File: config.mk
export PLATFORM = ihp-sg13g2
export DESIGN_NAME = led_mode_ctrl_flat
export DESIGN_NICKNAME = d
export VERILOG_FILES = /design/src/rtl/led_mode_ctrl_if.sv /design/src/rtl/led_mode_ctrl.sv /design/src/flat_wrapper.sv
export SDC_FILE = /design/constraint.sdc
export NUM_CORES = 1
export LEC_CHECK = 0
export BUFFER_PORTS_ARGS = -buffer_cell sg13g2_buf_1
export CAP_MARGIN = 20
export CORE_ASPECT_RATIO = 0.7
export CORE_MARGIN = 22
export CORE_UTILIZATION = 35
export CTS_CLUSTER_DIAMETER = 120
export CTS_CLUSTER_SIZE = 5
export DETAILED_ROUTE_END_ITERATION = 7
export GPL_ROUTABILITY_DRIVEN = 1
export PLACE_DENSITY = 0.52
export SLEW_MARGIN = 15
export SYNTH_ARGS = -nofsm -noshare
export SYNTH_HDL_FRONTEND = slang
export SYNTH_SLANG_ARGS = --single-unit
File: constraint.sdc
create_clock -name sys_clk -period 1.7 [get_ports sys_clk]
set_input_delay 0.085 -clock sys_clk [delete_from_list [all_inputs] [get_ports sys_clk]]
set_output_delay 0.085 -clock sys_clk [all_outputs]
set_load 0.01 [all_outputs]
File: src/rtl/led_mode_ctrl_if.sv
// Signal bundle between the LED mode controller and its surroundings:
// key/auto controls and breath engine input in, LED drive and mode status out.
interface led_mode_ctrl_if;
    logic       key_next;
    logic       auto_en;
    logic [3:0] breath_led;
    logic       breath_en;
    logic [3:0] led;
    logic [1:0] mode;

    modport master (
        output key_next,
        output auto_en,
        output breath_led,
        input  breath_en,
        input  led,
        input  mode
    );

    modport slave (
        input  key_next,
        input  auto_en,
        input  breath_led,
        output breath_en,
        output led,
        output mode
    );
endinterface

File: src/rtl/led_mode_ctrl.sv
// Mode controller for the 4-LED bank: off, breathing pass-through, blink and
// running light, stepped by key pulse or an automatic dwell timer.
module led_mode_ctrl #(
    parameter int TICK_CYCLES = 50_000,
    parameter int BLINK_MS    = 500,
    parameter int STEP_MS     = 250,
    parameter int AUTO_MS     = 4000
) (
    input  logic           sys_clk,
    input  logic           rst_n,
    led_mode_ctrl_if.slave bus
);

    typedef enum logic [1:0] {
        IDLE   = 2'd0,
        BREATH = 2'd1,
        BLINK  = 2'd2,
        RUN    = 2'd3
    } mode_t;

    localparam logic [15:0] TICK_LAST  = 16'(TICK_CYCLES - 1);
    localparam logic [15:0] BLINK_LAST = 16'(BLINK_MS - 1);
    localparam logic [15:0] STEP_LAST  = 16'(STEP_MS - 1);
    localparam logic [15:0] AUTO_LAST  = 16'(AUTO_MS - 1);

    mode_t       state;
    mode_t       state_next;
    logic [15:0] tick_cnt;
    logic [15:0] pat_cnt;
    logic [15:0] dwell_cnt;
    logic        tick;
    logic        phase;
    logic [3:0]  run_pat;
    logic [3:0]  led_q;
    logic        breath_en_q;
    logic        auto_active;
    logic        auto_adv;
    logic        mode_change;

    assign tick        = (tick_cnt == TICK_LAST);
    assign auto_active = bus.auto_en && (state != IDLE);
    assign auto_adv    = auto_active && tick && (dwell_cnt == AUTO_LAST);
    assign mode_change = (state_next != state);

    always_ff @(posedge sys_clk or negedge rst_n) begin
        if (!rst_n) begin
            state <= IDLE;
        end else begin
            state <= state_next;
        end
    end

    // A key press always wins over a coincident auto advance, so the two never stack.
    always_comb begin
        state_next = state;
        if (bus.key_next) begin
            case (state)
                IDLE:    state_next = BREATH;
                BREATH:  state_next = BLINK;
                BLINK:   state_next = RUN;
                default: state_next = IDLE;
            endcase
        end else if (auto_adv) begin
            case (state)
                BREATH:  state_next = BLINK;
                BLINK:   state_next = RUN;
                RUN:     state_next = BREATH;
                default: state_next = state;
            endcase
        end
    end

    always_ff @(posedge sys_clk or negedge rst_n) begin
        if (!rst_n) begin
            tick_cnt <= '0;
        end else if (mode_change || tick) begin
            tick_cnt <= '0;
        end else begin
            tick_cnt <= tick_cnt + 16'd1;
        end
    end

    always_ff @(posedge sys_clk or negedge rst_n) begin
        if (!rst_n) begin
            dwell_cnt <= '0;
        end else if (mode_change || !auto_active) begin
            dwell_cnt <= '0;
        end else if (tick) begin
            dwell_cnt <= dwell_cnt + 16'd1;
        end
    end

    // One pattern counter serves both blink half-periods and running-light steps.
    always_ff @(posedge sys_clk or negedge rst_n) begin
        if (!rst_n) begin
            pat_cnt <= '0;
            phase   <= 1'b1;
            run_pat <= 4'b0001;
        end else if (mode_change) begin
            pat_cnt <= '0;
            phase   <= 1'b1;
            run_pat <= 4'b0001;
        end else if (tick) begin
            case (state)
                BLINK: begin
                    if (pat_cnt == BLINK_LAST) begin
                        pat_cnt <= '0;
                        phase   <= ~phase;
                    end else begin
                        pat_cnt <= pat_cnt + 16'd1;
                    end
                end
                RUN: begin
                    if (pat_cnt == STEP_LAST) begin
                        pat_cnt <= '0;
                        run_pat <= {run_pat[2:0], run_pat[3]};
                    end else begin
                        pat_cnt <= pat_cnt + 16'd1;
                    end
                end
                default: pat_cnt <= '0;
            endcase
        end
    end

    always_ff @(posedge sys_clk or negedge rst_n) begin
        if (!rst_n) begin
            led_q       <= 4'b0000;
            breath_en_q <= 1'b0;
        end else begin
            breath_en_q <= (state == BREATH);
            case (state)
                BREATH:  led_q <= bus.breath_led;
                BLINK:   led_q <= {4{phase}};
                RUN:     led_q <= run_pat;
                default: led_q <= 4'b0000;
            endcase
        end
    end

    assign bus.led       = led_q;
    assign bus.breath_en = breath_en_q;
    assign bus.mode      = state;

endmodule

File: src/flat_wrapper.sv
// flat-port wrapper written by rule: the top's interface ports become plain ports
module led_mode_ctrl_flat 
#(
    parameter int TICK_CYCLES = 50_000,
    parameter int BLINK_MS    = 500,
    parameter int STEP_MS     = 250,
    parameter int AUTO_MS     = 4000
)
  (sys_clk, rst_n, bus_key_next, bus_auto_en, bus_breath_led, bus_breath_en, bus_led, bus_mode);
  led_mode_ctrl_if bus_i ();
  input  logic sys_clk;
  input  logic rst_n;
  input wire logic [$bits(bus_i.key_next)-1:0] bus_key_next;
  input wire logic [$bits(bus_i.auto_en)-1:0] bus_auto_en;
  input wire logic [$bits(bus_i.breath_led)-1:0] bus_breath_led;
  output wire logic [$bits(bus_i.breath_en)-1:0] bus_breath_en;
  output wire logic [$bits(bus_i.led)-1:0] bus_led;
  output wire logic [$bits(bus_i.mode)-1:0] bus_mode;
  assign bus_i.key_next = bus_key_next;
  assign bus_i.auto_en = bus_auto_en;
  assign bus_i.breath_led = bus_breath_led;
  assign bus_breath_en = bus_i.breath_en;
  assign bus_led = bus_i.led;
  assign bus_mode = bus_i.mode;
  led_mode_ctrl #(.TICK_CYCLES(TICK_CYCLES), .BLINK_MS(BLINK_MS), .STEP_MS(STEP_MS), .AUTO_MS(AUTO_MS)) u_core (.sys_clk(sys_clk), .rst_n(rst_n), .bus(bus_i));
endmodule
After elaboration in Yosys (flattened, before gate mapping) --
Index checks and enable logic that the tools add are counted.
Storage, ports and cells: bits in latches 0, memory bits (read-only) 0, bits in writable memories 0, memories 0, output and inout port bits 7, register bits after elaboration 60
Cells by class: bitwise operators 1, multipliers 0, eq/ne operators 8, magnitude comparators 0, shifts and indexed selects 0, div/mod/pow operators 0, reductions and logical operators 16, mux-type cells 21, add/sub/neg operators 3
Operators by type and width (count):
- $mux 16 | 7
- $add 16x1->16 const B | 3
- $pmux 16 s2 | 1
- $eq 16x12->1 const B | 1
- $eq 16x16->1 const B | 1
- $eq 16x8->1 const B | 1
- $eq 16x9->1 const B | 1
- $mux 4 | 4
- $reduce_bool 2->1 | 7
- $pmux 2 s3 | 2
- $pmux 4 s3 | 1
- $reduce_and 3->1 | 2
- $eq 2x2->1 const B | 2
- $mux 1 | 4
- $mux 2 | 2
- $logic_and 1x1->1 | 3
- $eq 2x1->1 const B | 1
- $logic_not 2->1 | 1
- $logic_or 1x1->1 | 2
- $ne 2x2->1 | 1
- $logic_not 1->1 | 1
- $not 1->1 | 1

Logic depth before layout (Yosys ltp) --
Gate-level depths: netlist of run 1.
depth in word-level cells 9, mapped depth 9, mapped depth without buffers 6

Least setup slack after synthesis of run 1 --
Ideal clock, no wire load.
kind reg-to-reg, from reg u_core.tick_cnt[0], to reg u_core.run_pat[2], cell stages (with the launch flop) 9, data arrival time 1.267 ns, setup time 0.125 ns, setup slack 0.308 ns, cell sequence dfrbpq_1 > and4_1 > buf_8 > and4_1 > and2_1 > buf_8 > nand3_1 > mux2_1 > nor2b_1
Between the ends: word-level cells in the longest chain between the ends 8, elaborated cells between the ends (all ways) 11
RTL lines:
- start, declared | line led_mode_ctrl.sv:28 | logic [15:0] tick_cnt;
- start signal, assigned | line led_mode_ctrl.sv:79 | tick_cnt <= tick_cnt + 16'd1;
- $eq 16x16->1 * | line led_mode_ctrl.sv:40 | assign tick = (tick_cnt == TICK_LAST);
- $logic_and 1x1->1 (2 in series) | line led_mode_ctrl.sv:42 | assign auto_adv = auto_active && tick && (dwell_cnt == AUTO_LAST);
- $mux 2 | line led_mode_ctrl.sv:63 | end else if (auto_adv) begin
- $mux 2 | line led_mode_ctrl.sv:56 | if (bus.key_next) begin
- $ne 2x2->1 | line led_mode_ctrl.sv:43 | assign mode_change = (state_next != state);
- $reduce_bool 2->1 (no source line)
- $reduce_and 3->1 (no source line)
- end signal, assigned | line led_mode_ctrl.sv:116 | run_pat <= {run_pat[2:0], run_pat[3]};
- end, declared | line led_mode_ctrl.sv:33 | logic [3:0] run_pat;
Mark *: on every way between the ends. The rest lies on a longest branch, timed or not. A chain may end at the register's enable or synchronous reset.

Worst setup path after layout of run 1 --
from reg u_core.tick_cnt[0], to reg u_core.dwell_cnt[9]
Between the ends: word-level cells in the longest chain between the ends 8, elaborated cells between the ends (all ways) 9
RTL lines:
- $eq 16x16->1 * | line led_mode_ctrl.sv:40
- $logic_and 1x1->1 (2 in series) | line led_mode_ctrl.sv:42
- $mux 2 | line led_mode_ctrl.sv:63
- $mux 2 | line led_mode_ctrl.sv:56
- $ne 2x2->1 | line led_mode_ctrl.sv:43
- $logic_or 1x1->1 | line led_mode_ctrl.sv:86 | end else if (mode_change || !auto_active) begin
- $mux 16 or $reduce_bool 2->1 (tied branches)
- end signal, assigned | line led_mode_ctrl.sv:89 | dwell_cnt <= dwell_cnt + 16'd1;
- end, declared | line led_mode_ctrl.sv:30 | logic [15:0] dwell_cnt;
Marks and branches as above.

==> results.rst, run 1 <==
.. list-table::
   :header-rows: 1

   * - Metric
     - Value
   * - Avg Synthesized Cell Area
     - approximately 16 sq um
   * - Post-route non-filler standard cell count
     - 413
   * - Final period utilization
     - about nine tenths
   * - Outcome
     - complete, but fails checks
   * - Half-perimeter wire length after detailed placement
     - about 7.4 mm
   * - Hold Vio Cnt, Final
     - 0
   * - Total global routing track utilization
     - between 4 and 5%
   * - Peak supply drop
     - 7.15 mV
   * - Overall routed net length
     - between 9 and 10 mm
   * - Taps Inserted
     - 0
   * - Number of iterations in the first detailed-routing pass
     - 4
   * - CTS tree
     - built
   * - Post-Syn Nets
     - 360
   * - Type of destination of the critical path
     - flip-flop
   * - Most numerous cell in the Yosys netlist
     - dfrbpq_1
   * - Antenna violations before repair
     - 0
   * - Remaining design rule violation count
     - 0
   * - Mean number of vias per cell
     - 6.15
   * - Most frequent cells after synthesis
     - dfrbpq_1, nor2_1, nand3_1
   * - Synthesized cell area
     - 5780 sq um
   * - Post-CTS setup-driven buffer insertion count
     - 0
   * - Maximum count of clock buffers along a single path
     - 2
   * - Sequential-to-total area share from yosys stat
     - just over 50%
   * - Prevailing post-synth register cell
     - dfrbpq_1
   * - Wire length of the first global-routing pass
     - between 15 and 20 mm
   * - Maximum frequency from static timing analysis
     - roughly 660 MHz
   * - Number of setup violations in the final report
     - 0
   * - Number of distinct standard cells referenced by the synthesized netlist
     - 29
   * - Routability congestion estimate from global placement
     - between 0.5 and 0.6
   * - Violated checks
     - max-fanout violations
   * - Total Power Consumption
     - roughly 4.2 mW
   * - Number of buffers created by CTS
     - 17
   * - Insertion delay of the later-clocked pin in the worst-skew pair
     - approximately 0.30 ns
   * - Finished layout cell area
     - slightly below 7000 sq um
   * - Fraction of layout cells with a size suffix above 1
     - 6.30%
   * - Area growth syn-to-layout
     - 18.1%
   * - Vias after detailed routing
     - 2540
   * - Number of max-fanout violations in the final report
     - 1
   * - Combinational fraction of design power
     - approximately 6.5%
   * - Port Buf Inserts
     - 14
   * - Number of instances in the placed design
     - slightly below 400
   * - Final ANT Viol Nets
     - 0
   * - Number of cells produced by synthesis
     - 352
   * - Launching element type of the critical path
     - flip-flop
   * - Switching power share of the total
     - approximately 17%
   * - Die Y
     - about 150 um
   * - X dimension of the die
     - 198 um
   * - Power per standard cell area
     - 621 nW/um^2
   * - Number of max-capacitance violations reported
     - 0
   * - Post-layout minimum cycle time
     - between 1.5 and 2 ns
   * - Count of inserted antenna diode cells
     - 0
   * - Boundary pin count
     - 15
   * - Placement Cell Area
     - a little over 6000 sq um
   * - Net count, final
     - 419
   * - Effective utilization at floorplan
     - 35.7%
   * - Initial DRC Count
     - 138
   * - Clock power share
     - a little under half
   * - Site Rows
     - 28
   * - Tightest Hold Check Type
     - input pin to flip-flop
   * - Number of register bits inferred by synthesis
     - 60
   * - Data arrival time of the worst path
     - between 1.5 and 2 ns
   * - Setup TNS Final
     - 0 ns
   * - Standard cell core area
     - 16200 sq um
   * - Die area
     - about 30000 sq um
   * - CTS H-tree lvls
     - 4
   * - Setup repair after global routing missed its margin
     - false
   * - Worst-case clock skew
     - around 0.017 ns
   * - Internal Power
     - between 3 and 4 mW
   * - GRT overflow
     - 0
   * - Static power due to leakage
     - just over 600 nW
   * - Actual slew at the worst max-slew pin
     - 0.312 ns
   * - Most area-consuming cells after synthesis
     - dfrbpq_1, nor2_1, xor2_1
   * - Number of synthesis warnings
     - 1
   * - Final max-slew violation count
     - 0
   * - Sequential share of power
     - between 40% and 50%
   * - Top cell type by total area after synthesis
     - dfrbpq_1
   * - Switching power
     - just over 0.7 mW
   * - Crit Path Category
     - flip-flop to flip-flop
   * - Number of sinks handled by clock tree synthesis
     - 60
   * - Root Buffer Master
     - buf_8
   * - Max transition margin
     - 87.6%
   * - Top cell type's share of synthesized area
     - 50.8%
   * - Max Fanout on Critical Path
     - 8
   * - Wire length per cell
     - roughly 24 um
   * - Number of global-route vias before repair
     - 2700
   * - Clock-pin transition on the worst setup and hold timing paths
     - roughly 0.03 ns
   * - Required @ worst endpoint
     - about 1.9 ns
   * - Largest net degree at the start of global routing
     - 17
[kinds of logic (layout without fill, tap and decap cells)]
| logic type | Yosys count | in the layout | share of synthesized area, % |
|---|---|---|---|
| xor gates and xnor gates | 34 | 34 | 8.53 |
| AOI/OAI and AO/OA | 37 | 37 | 6.24 |
| muxes | 7 | 7 | 2.20 |
| buffers and inverters | 38 | 99 | 4.74 |
| and+or+nand+nor | 176 | 176 | 27.5 |
| DFF | 60 | 60 | 50.8 |
[metal layers]
metal | global-route usage (%) | vias to the layer above | routed length [um]
Metal1 | - | 1377 | -
Metal2 | 10.5 | 1137 | 4700
Metal4 | 0 | 0 | 88
Metal3 | 8.98 | 26 | 5140
Metal5 | 0 | - | 0
[worst max-delay path, cell delays in order (launching register included)]
cell and delay [ns]:
dfrbpq_1 0.23, and4_1 0.22, and4_1 0.22, and3_2 0.20
nand2_2 0.13, nand3b_1 0.19, buf_2 0.16, a21oi_1 0.04
[cell usage in the layout, fill, tap and decap left out, drive strengths merged, types with 4 or more instances in the layout]
| cell | synthesis | layout |
|---|---|---|
| nor3 | 13 | 13 |
| nor2 | 49 | 49 |
| and2 | 4 | 4 |
| mux2 | 7 | 7 |
| nand2 | 27 | 27 |
| a21o | 4 | 4 |
| xor2 | 18 | 18 |
| nand4 | 21 | 21 |
| xnor2 | 16 | 16 |
| nor4 | 9 | 9 |
| nor2b | 7 | 7 |
| nand3 | 27 | 27 |
| a21oi | 15 | 15 |
| o21ai | 15 | 15 |
| inv | 23 | 27 |
| buf | 15 | 72 |
| and4 | 9 | 9 |
| dfrbpq | 60 | 60 |
[per-stage QoR]
| stage | setup slack [ns] | hold WS, ns | utilization (%) |
|---|---|---|---|
| after detailed placement | 0.154 | 0.316 | 37.3 |
| after global routing | 0.0235 | 0.0550 | 42.1 |
| after global placement | 0.204 | 0.309 | 37.2 |
| after floorplan | 0.308 | 0.141 | - |
| after CTS | 0.143 | 0.0698 | 42.0 |
| final | 0.178 | 0.0789 | 42.1 |
[cell type report]
class / count / area [sq um]
clock inverters: 4 / 21.8
fillers: 990 / 9380
multi-input cells: 254 / 2590
repair buffers: 55 / 405
clock buffers: 17 / 749
inverters: 23 / 125
flip-flops and latches: 60 / 2940
[power groups by stage]
stage / combinational, mW / clock (mW) / sequential [mW]
after CTS: 0.283 / 1.98 / 2.01
after global routing: 0.308 / 2.05 / 2.02
after floorplan: 0.149 / 0 / 2.05
after global placement: 0.278 / 0 / 2.03
after detailed placement: 0.282 / 0 / 2.03
final: 0.276 / 1.95 / 2.01
[registers in the layout, summed over array words and instances, names as in the netlist]
| signal | cells |
|---|---|
| u_core.bus.breath_en | 1 |
| u_core.phase | 1 |
| u_core.bus.led | 4 |
| u_core.tick_cnt | 16 |
| u_core.run_pat | 4 |
| u_core.pat_cnt | 16 |
| u_core.bus.mode | 2 |
| u_core.dwell_cnt | 16 |
[worst paths after layout]
| check | start | end | slack, ns | cells after the start |
|---|---|---|---|---|
| worst max-delay path | u_core.tick_cnt[0]$_DFF_PN0_ | u_core.dwell_cnt[9]$_DFFE_PN0P_ | 0.18 | 7 |
| worst min-delay path | bus_breath_led[0] | u_core.bus.led[0]$_DFF_PN0_ | 0.08 | 3 |
| worst max register to register | u_core.tick_cnt[0]$_DFF_PN0_ | u_core.dwell_cnt[9]$_DFFE_PN0P_ | 0.18 | 7 |
| worst min register to register | u_core.run_pat[1]$_DFFE_PN0P_ | u_core.run_pat[1]$_DFFE_PN0P_ | 0.31 | 2 |
| max in group asynchronous | rst_n | u_core.tick_cnt[10]$_DFF_PN0_ | 0.97 | 4 |
| min in group asynchronous | rst_n | u_core.pat_cnt[14]$_DFFE_PN0P_ | 0.11 | 1 |
[what timing repair did]
action,4_1_cts,5_1_grt
resized for setup,0,2
hold buffers,0,0
endpoints found under the setup margin,0,2
(Power assumes the default switching activity.)
==> run 2, diff against run 1 <==
- PLACE_DENSITY: 0.52 -> 0.48
==> results.rst, run 2 (synthesis gave the netlist of run 1 again) <==
.. list-table::
   :header-rows: 1

   * - Metric
     - Value
   * - Die Y
     - 152 um (unchanged)
   * - Routability congestion estimate from global placement
     - 0.504 (-0.71%)
   * - Overall routed net length
     - 9.95 mm (+0.20%)
   * - Number of iterations in the first detailed-routing pass
     - 4 (unchanged)
   * - Standard cell core area
     - 16200 sq um (unchanged)
   * - Effective utilization at floorplan
     - 35.7% (unchanged)
   * - Crit Path Category
     - flip-flop to flip-flop
   * - Insertion delay of the later-clocked pin in the worst-skew pair
     - 0.30 ns (about the same)
   * - Finished layout cell area
     - 6810 sq um (-0.19%)
   * - Beginning of the worst register-to-register path
     - u_core.tick_cnt[0]$_DFF_PN0_
   * - Sequential cell area
     - 2940 sq um (unchanged)
   * - Site Rows
     - 28 (unchanged)
   * - Most used cells in the layout excluding fill and tap cells
     - dfrbpq_1, buf_1, nor2_1
   * - Combinational fraction of design power
     - 6.7% (+0.2 points)
   * - Violated checks
     - max-fanout violations
   * - Hold Vio Cnt, Final
     - 0 (unchanged)
   * - GRT overflow
     - 0 (unchanged)
   * - Data arrival time of the worst path
     - 1.69 ns (about the same)
   * - Remaining design rule violation count
     - 0 (unchanged)
   * - CTS tree
     - built
   * - Internal Power
     - 3.52 mW (+0.12%)
   * - Setup repair after global routing missed its margin
     - false
   * - Clock power share
     - 45.7% (-0.3 points)
   * - Area growth syn-to-layout
     - 17.9%
   * - Switching power share of the total
     - 16.9% (-0.065 points)
   * - Port Buf Inserts
     - 14 (unchanged)
   * - Switching power
     - 0.718 mW (-0.35%)
   * - Boundary pin count
     - 15 (unchanged)
   * - Mean number of vias per cell
     - 6.13 (-0.38%)
   * - Hold-fix buffers, CTS
     - 0 (unchanged)
   * - Total global routing track utilization
     - 4.79% (-0.049 points)
   * - # fillers
     - 1010 (+2.0%)
   * - Final period utilization
     - 89.0% (-0.47 points)
   * - Number of buffers created by CTS
     - 17 (unchanged)
   * - Power per standard cell area
     - 622 nW/um^2 (+0.22%)
   * - Post_cts resized
     - 0 (unchanged)
   * - Net count, final
     - 417 (-0.48%)
   * - Type of destination of the critical path
     - flip-flop
   * - Worst-case clock skew
     - 0.00898 ns (-0.00801 ns)
   * - Die area
     - 29900 sq um (unchanged)
   * - Tightest Hold Check Type
     - input pin to async pin
   * - Required @ worst endpoint
     - 1.88 ns (about the same)
   * - Number of instances in the placed design
     - 390 (-0.51%)
   * - Wire length per cell
     - 24.2 um (+0.69%)
   * - Number of setup violations in the final report
     - 0 (unchanged)
   * - Actual slew at the worst max-slew pin
     - 0.338 ns (+0.0259 ns)
   * - Final ANT Viol Nets
     - 0 (unchanged)
   * - Utilization of the core after routing
     - 42.1% (-0.078 points)
   * - Metal2 wire length
     - 4.71 mm (about the same)
   * - Initial DRC Count
     - 91 (-34%)
   * - Worst-case register-to-register setup slack
     - 0.19 ns (about the same)
   * - Wire length of the first global-routing pass
     - 16.2 mm (-1.1%)
   * - Leading cell type in the layout, fill and taps excluded
     - dfrbpq_1
   * - Largest net degree at the start of global routing
     - 17 (unchanged)
   * - Taps Inserted
     - 0 (unchanged)
   * - Post-CTS setup-driven buffer insertion count
     - 0 (unchanged)
   * - Final max-slew violation count
     - 0 (unchanged)
   * - Antenna violations before repair
     - 0 (unchanged)
   * - Worst R2R Path Depth
     - 6 (-1)
   * - CTS H-tree lvls
     - 4 (unchanged)
   * - Max transition margin
     - 86.5% (-1.0 points)
   * - X dimension of the die
     - 198 um (unchanged)
   * - Number of global-route vias before repair
     - 2657 (-1.6%)
   * - Metal3 wirelength from detailed routing
     - 5.17 mm (+0.60%)
   * - Number of max-capacitance violations reported
     - 0 (unchanged)
   * - Peak supply drop
     - 5.12 mV (-28%)
   * - Maximum frequency from static timing analysis
     - 661 MHz (+0.53%)
   * - Number of sinks handled by clock tree synthesis
     - 60 (unchanged)
   * - Number of max-fanout violations in the final report
     - 1 (unchanged)
   * - Post-route non-filler standard cell count
     - 411 (-0.48%)
   * - Static power due to leakage
     - 618 nW (-0.66%)
   * - Count of inserted antenna diode cells
     - 0 (unchanged)
   * - Outcome
     - complete, but fails checks
   * - Post-layout minimum cycle time
     - 1.51 ns (-0.00800 ns)
   * - Placement Cell Area
     - 6040 sq um (about the same)
   * - Setup TNS Final
     - 0 ns (unchanged)
   * - R2R Path End
     - u_core.tick_cnt[4]$_DFF_PN0_
   * - Launching element type of the critical path
     - flip-flop
   * - Metal4 routed wirelength
     - 73 um (-17%)
   * - Vias after detailed routing
     - 2518 (-0.87%)
   * - Maximum count of clock buffers along a single path
     - 2 (unchanged)
   * - Clock-pin transition on the worst setup and hold timing paths
     - 0.03 ns (about the same)
   * - Max Fanout on Critical Path
     - 7 (-1)
   * - Sequential share of power
     - 47.6% (about the same)
   * - Half-perimeter wire length after detailed placement
     - 7.47 mm (+0.41%)
   * - Root Buffer Master
     - buf_8
   * - Largest registers
     - u_core.dwell_cnt (16), u_core.pat_cnt (16), u_core.tick_cnt (16)
   * - Total Power Consumption
     - 4.24 mW (about the same)
   * - Area taken by multi-input logic gates
     - 2570 sq um (-0.70%)
   * - Fraction of layout cells with a size suffix above 1
     - 5.84% (-0.46 points)
run 2: layout make-up:
class                   count  share of cell area, %
repair buffers             53                   6.02
clock inverters             4                  0.319
multi-input cells         254                   37.7
inverters                  23                   1.84
flip-flops and latches     60                   43.1
clock buffers              17                   11.0
run 2: worst max-delay path, stage by stage, from the launching register on:
cell and delay, ns:
dfrbpq_1 0.22, and4_1 0.24, nand4_1 0.16, o21ai_1 0.32, buf_2 0.21, buf_1 0.17, nor2_1 0.07
run 2: power groups by stage:
stage	sequential (mW)	clock, mW	combinational [mW]
final	2.02	1.94	0.283
after global routing	2.02	2.04	0.317
after CTS	2.02	1.98	0.292
after detailed placement	2.03	0	0.291
after global placement	2.03	0	0.289
after floorplan	2.05	0	0.149
run 2: worst max-delay path by stage:
stage	from	end	slack (ns)
after global routing	u_core.tick_cnt[0]$_DFF_PN0_	u_core.tick_cnt[15]$_DFF_PN0_	0.05
after CTS	u_core.tick_cnt[0]$_DFF_PN0_	u_core.tick_cnt[6]$_DFF_PN0_	0.16
after floorplan	u_core.tick_cnt[0]$_DFF_PN0_	u_core.run_pat[2]$_DFFE_PN0P_	0.31
after detailed placement	u_core.tick_cnt[0]$_DFF_PN0_	u_core.tick_cnt[1]$_DFF_PN0_	0.17
after global placement	u_core.tick_cnt[0]$_DFF_PN0_	u_core.tick_cnt[5]$_DFF_PN0_	0.19
final	u_core.tick_cnt[0]$_DFF_PN0_	u_core.tick_cnt[4]$_DFF_PN0_	0.19
run 2: stage by stage:
stage	worst slack, ns	hold slack (ns)
2_1_floorplan	0.308	0.141
3_3_place_gp	0.186	0.297
3_5_place_dp	0.169	0.312
4_1_cts	0.164	0.0613
5_1_grt	0.0456	0.0474
6_report	0.186	0.0474
run 2: routing by layer:
layer	vias up	track usage, %	share of wire [%]
Metal2	1125	10.5	47
Metal3	18	8.78	52
Metal4	0	0	0.73
Metal1	1375	-	-
Metal5	-	0	0
==> run 3, diff against run 2 <==
- clock period: 1.7 -> 1.48 ns (I/O delays scaled with it)
==> results.rst, run 3 (synthesis gave the netlist of run 1 again) <==
.. list-table::
   :header-rows: 1

   * - Metric
     - Value
   * - Wire length per cell
     - 24.0 um (-0.73%)
   * - Launching element type of the critical path
     - flip-flop
   * - Violated checks
     - max-fanout violations
   * - Worst-case clock skew
     - 0.0120 ns (+0.00303 ns)
   * - Slowest stage cell, crit path
     - nor4_1
   * - Launch point of the worst hold path
     - bus_breath_led[3]
   * - Area growth syn-to-layout
     - 19.2%
   * - Number of iterations in the first detailed-routing pass
     - 4 (unchanged)
   * - Number of max-capacitance violations reported
     - 0 (unchanged)
   * - # fillers
     - 1005 (-0.50%)
   * - Setup repair after global routing missed its margin
     - false
   * - Effective utilization at floorplan
     - 35.7% (unchanged)
   * - Final period utilization
     - 92.5% (+3.4 points)
   * - Number of sinks handled by clock tree synthesis
     - 60 (unchanged)
   * - Largest net degree at the start of global routing
     - 17 (unchanged)
   * - Hold Vio Cnt, Final
     - 0 (unchanged)
   * - Most used cells in the layout excluding fill and tap cells
     - dfrbpq_1, buf_1, nor2_1
   * - Data arrival time of the worst path
     - 1.55 ns (-0.14 ns)
   * - Setup TNS Final
     - 0 ns (unchanged)
   * - Routability congestion estimate from global placement
     - 0.506 (+0.32%)
   * - Post-layout minimum cycle time
     - 1.37 ns (-0.145 ns)
   * - Number of buffers created by CTS
     - 17 (unchanged)
   * - Max transition margin
     - 88.1% (+1.6 points)
   * - Type of destination of the critical path
     - flip-flop
   * - Insertion delay of the later-clocked pin in the worst-skew pair
     - 0.30 ns (about the same)
   * - Leading cell type in the layout, fill and taps excluded
     - dfrbpq_1
   * - Boundary pin count
     - 15 (unchanged)
   * - Setup Slack @ Placement
     - 0.0702 ns (-0.0988 ns)
   * - Cells on Worst Hold Path
     - 3
   * - Mean number of vias per cell
     - 6.15 (+0.31%)
   * - Worst R2R Path Depth
     - 7 (+1)
   * - Number of max-fanout violations in the final report
     - 1 (unchanged)
   * - Cells along the critical path
     - nor4_1 > nand4_1 > nor2_1 > nand3_1 > buf_2 > mux2_1 > nor2b_1
   * - Worst-case register-to-register setup slack
     - 0.11 ns (-0.07 ns)
   * - Power per standard cell area
     - 708 nW/um^2 (+14%)
   * - Final max-slew violation count
     - 0 (unchanged)
   * - CTS tree
     - built
   * - Remaining design rule violation count
     - 0 (unchanged)
   * - Tightest Hold Check Type
     - input pin to flip-flop
   * - Required @ worst endpoint
     - 1.66 ns (-0.22 ns)
   * - Number of instances in the placed design
     - 398 (+2.1%)
   * - Number of setup violations in the final report
     - 0 (unchanged)
   * - Actual slew at the worst max-slew pin
     - 0.297 ns (-0.0407 ns)
   * - Taps Inserted
     - 0 (unchanged)
   * - Peak supply drop
     - 4.99 mV (-2.5%)
   * - Post-route non-filler standard cell count
     - 420 (+2.2%)
   * - Crit Path Category
     - flip-flop to flip-flop
   * - Number of global-route vias before repair
     - 2770 (+4.3%)
   * - Antenna violations before repair
     - 0 (unchanged)
   * - Static power due to leakage
     - 616 nW (-0.28%)
   * - Max Fanout on Critical Path
     - 6 (-1)
   * - Largest registers
     - u_core.dwell_cnt (16), u_core.pat_cnt (16), u_core.tick_cnt (16)
   * - Fraction of layout cells with a size suffix above 1
     - 7.62% (+1.8 points)
   * - Maximum count of clock buffers along a single path
     - 2 (unchanged)
   * - Overall routed net length
     - 10.1 mm (+1.4%)
   * - Site Rows
     - 28 (unchanged)
   * - Initial DRC Count
     - 138 (+52%)
   * - Worst path max stage delay
     - 0.26 ns (-0.06 ns)
   * - Endpoint of the worst hold-timing path
     - u_core.bus.led[3]$_DFF_PN0_
   * - Setup slack after layout
     - 0.112 ns (-0.0747 ns)
   * - Port Buf Inserts
     - 14 (unchanged)
   * - Utilization of the core after routing
     - 42.5% (+0.49 points)
   * - Net count, final
     - 426 (+2.2%)
   * - CTS H-tree lvls
     - 4 (unchanged)
   * - Standard cell core area
     - 16200 sq um (unchanged)
   * - Beginning of the worst register-to-register path
     - u_core.pat_cnt[10]$_DFFE_PN0P_
   * - GRT overflow
     - 0 (unchanged)
   * - R2R Path End
     - u_core.run_pat[2]$_DFFE_PN0P_
   * - Count of inserted antenna diode cells
     - 0 (unchanged)
   * - X dimension of the die
     - 198 um (unchanged)
   * - Total Power Consumption
     - 4.88 mW (+15%)
   * - Maximum frequency from static timing analysis
     - 731 MHz (+11%)
   * - Outcome
     - complete, but fails checks
   * - Clock-pin transition on the worst setup and hold timing paths
     - 0.03 ns (about the same)
   * - Vias after detailed routing
     - 2581 (+2.5%)
   * - Die area
     - 29900 sq um (unchanged)
   * - Root Buffer Master
     - buf_8
   * - Final ANT Viol Nets
     - 0 (unchanged)
   * - Die Y
     - 152 um (unchanged)
   * - Half-perimeter wire length after detailed placement
     - 7.61 mm (+1.9%)
   * - Total global routing track utilization
     - 4.92% (+0.14 points)
   * - Wire length of the first global-routing pass
     - 16.7 mm (+3.0%)
run 3: cell count changes in the layout (fill, tap and decap cells not counted):
cell,before,now
buf_8,2,1
buf_2,1,9
buf_4,1,2
dlygate4sd3_1,0,1
run 3: area by class of cell:
class / count / area, sq um / share of cell area, %
clock buffer: 17 / 749 / 10.9
inverter: 23 / 125 / 1.82
sequential: 60 / 2940 / 42.6
clock inverter: 4 / 21.8 / 0.316
multi-input combinational: 254 / 2570 / 37.3
timing repair buffer: 62 / 490 / 7.11
run 3: how the worst max path moves through the flow:
stage | startpoint | endpoint | slack [ns] | cells past startpoint
global route | u_core.pat_cnt[10]$_DFFE_PN0P_ | u_core.run_pat[3]$_DFFE_PN0P_ | 0.009 | 7
global placement | u_core.tick_cnt[2]$_DFF_PN0_ | u_core.dwell_cnt[3]$_DFFE_PN0P_ | 0.09 | 7
CTS | u_core.tick_cnt[2]$_DFF_PN0_ | u_core.dwell_cnt[3]$_DFFE_PN0P_ | 0.06 | 7
detailed placement | u_core.tick_cnt[2]$_DFF_PN0_ | u_core.dwell_cnt[3]$_DFFE_PN0P_ | 0.07 | 7
finish | u_core.pat_cnt[10]$_DFFE_PN0P_ | u_core.run_pat[2]$_DFFE_PN0P_ | 0.11 | 7
floorplan | u_core.tick_cnt[0]$_DFF_PN0_ | u_core.run_pat[2]$_DFFE_PN0P_ | 0.09 | 8
run 3: repair_timing:
item	CTS	global route
resized for setup	0	2
setup endpoints to repair	0	3
hold buffers	1	0
endpoints found under the hold margin	1	0
setup buffers	0	0
run 3: where the power goes:
part	internal, mW	switching [mW]
logic	0.125	0.200
registers	2.29	0.0196
clock network	1.62	0.615
total	4.04	0.835
run 3: per-layer routing:
layer | global-route usage, % | share of wire, % | wire length (um) | up-vias
Metal1 | - | - | - | 1393
Metal5 | 0 | 0 | 0 | -
Metal2 | 11.0 | 48 | 4880 | 1154
Metal4 | 0 | 1.4 | 144 | 0
Metal3 | 8.84 | 50 | 5060 | 34
run 3: worst max-delay path: cells and delay by family (launching register included):
family                 cells  cell delay, ns
buffers and inverters      1            0.13
muxes                      1            0.14
DFF                        1            0.22
and+or+nand+nor            5            0.76
run 3: through the flow:
step | hold WS (ns) | cell area (sq um)
after floorplan | 0.130 | 5780
after global placement | 0.303 | 6100
after detailed placement | 0.299 | 6100
after CTS | 0.0469 | 6890
after global routing | 0.0314 | 6890
final | 0.0638 | 6890
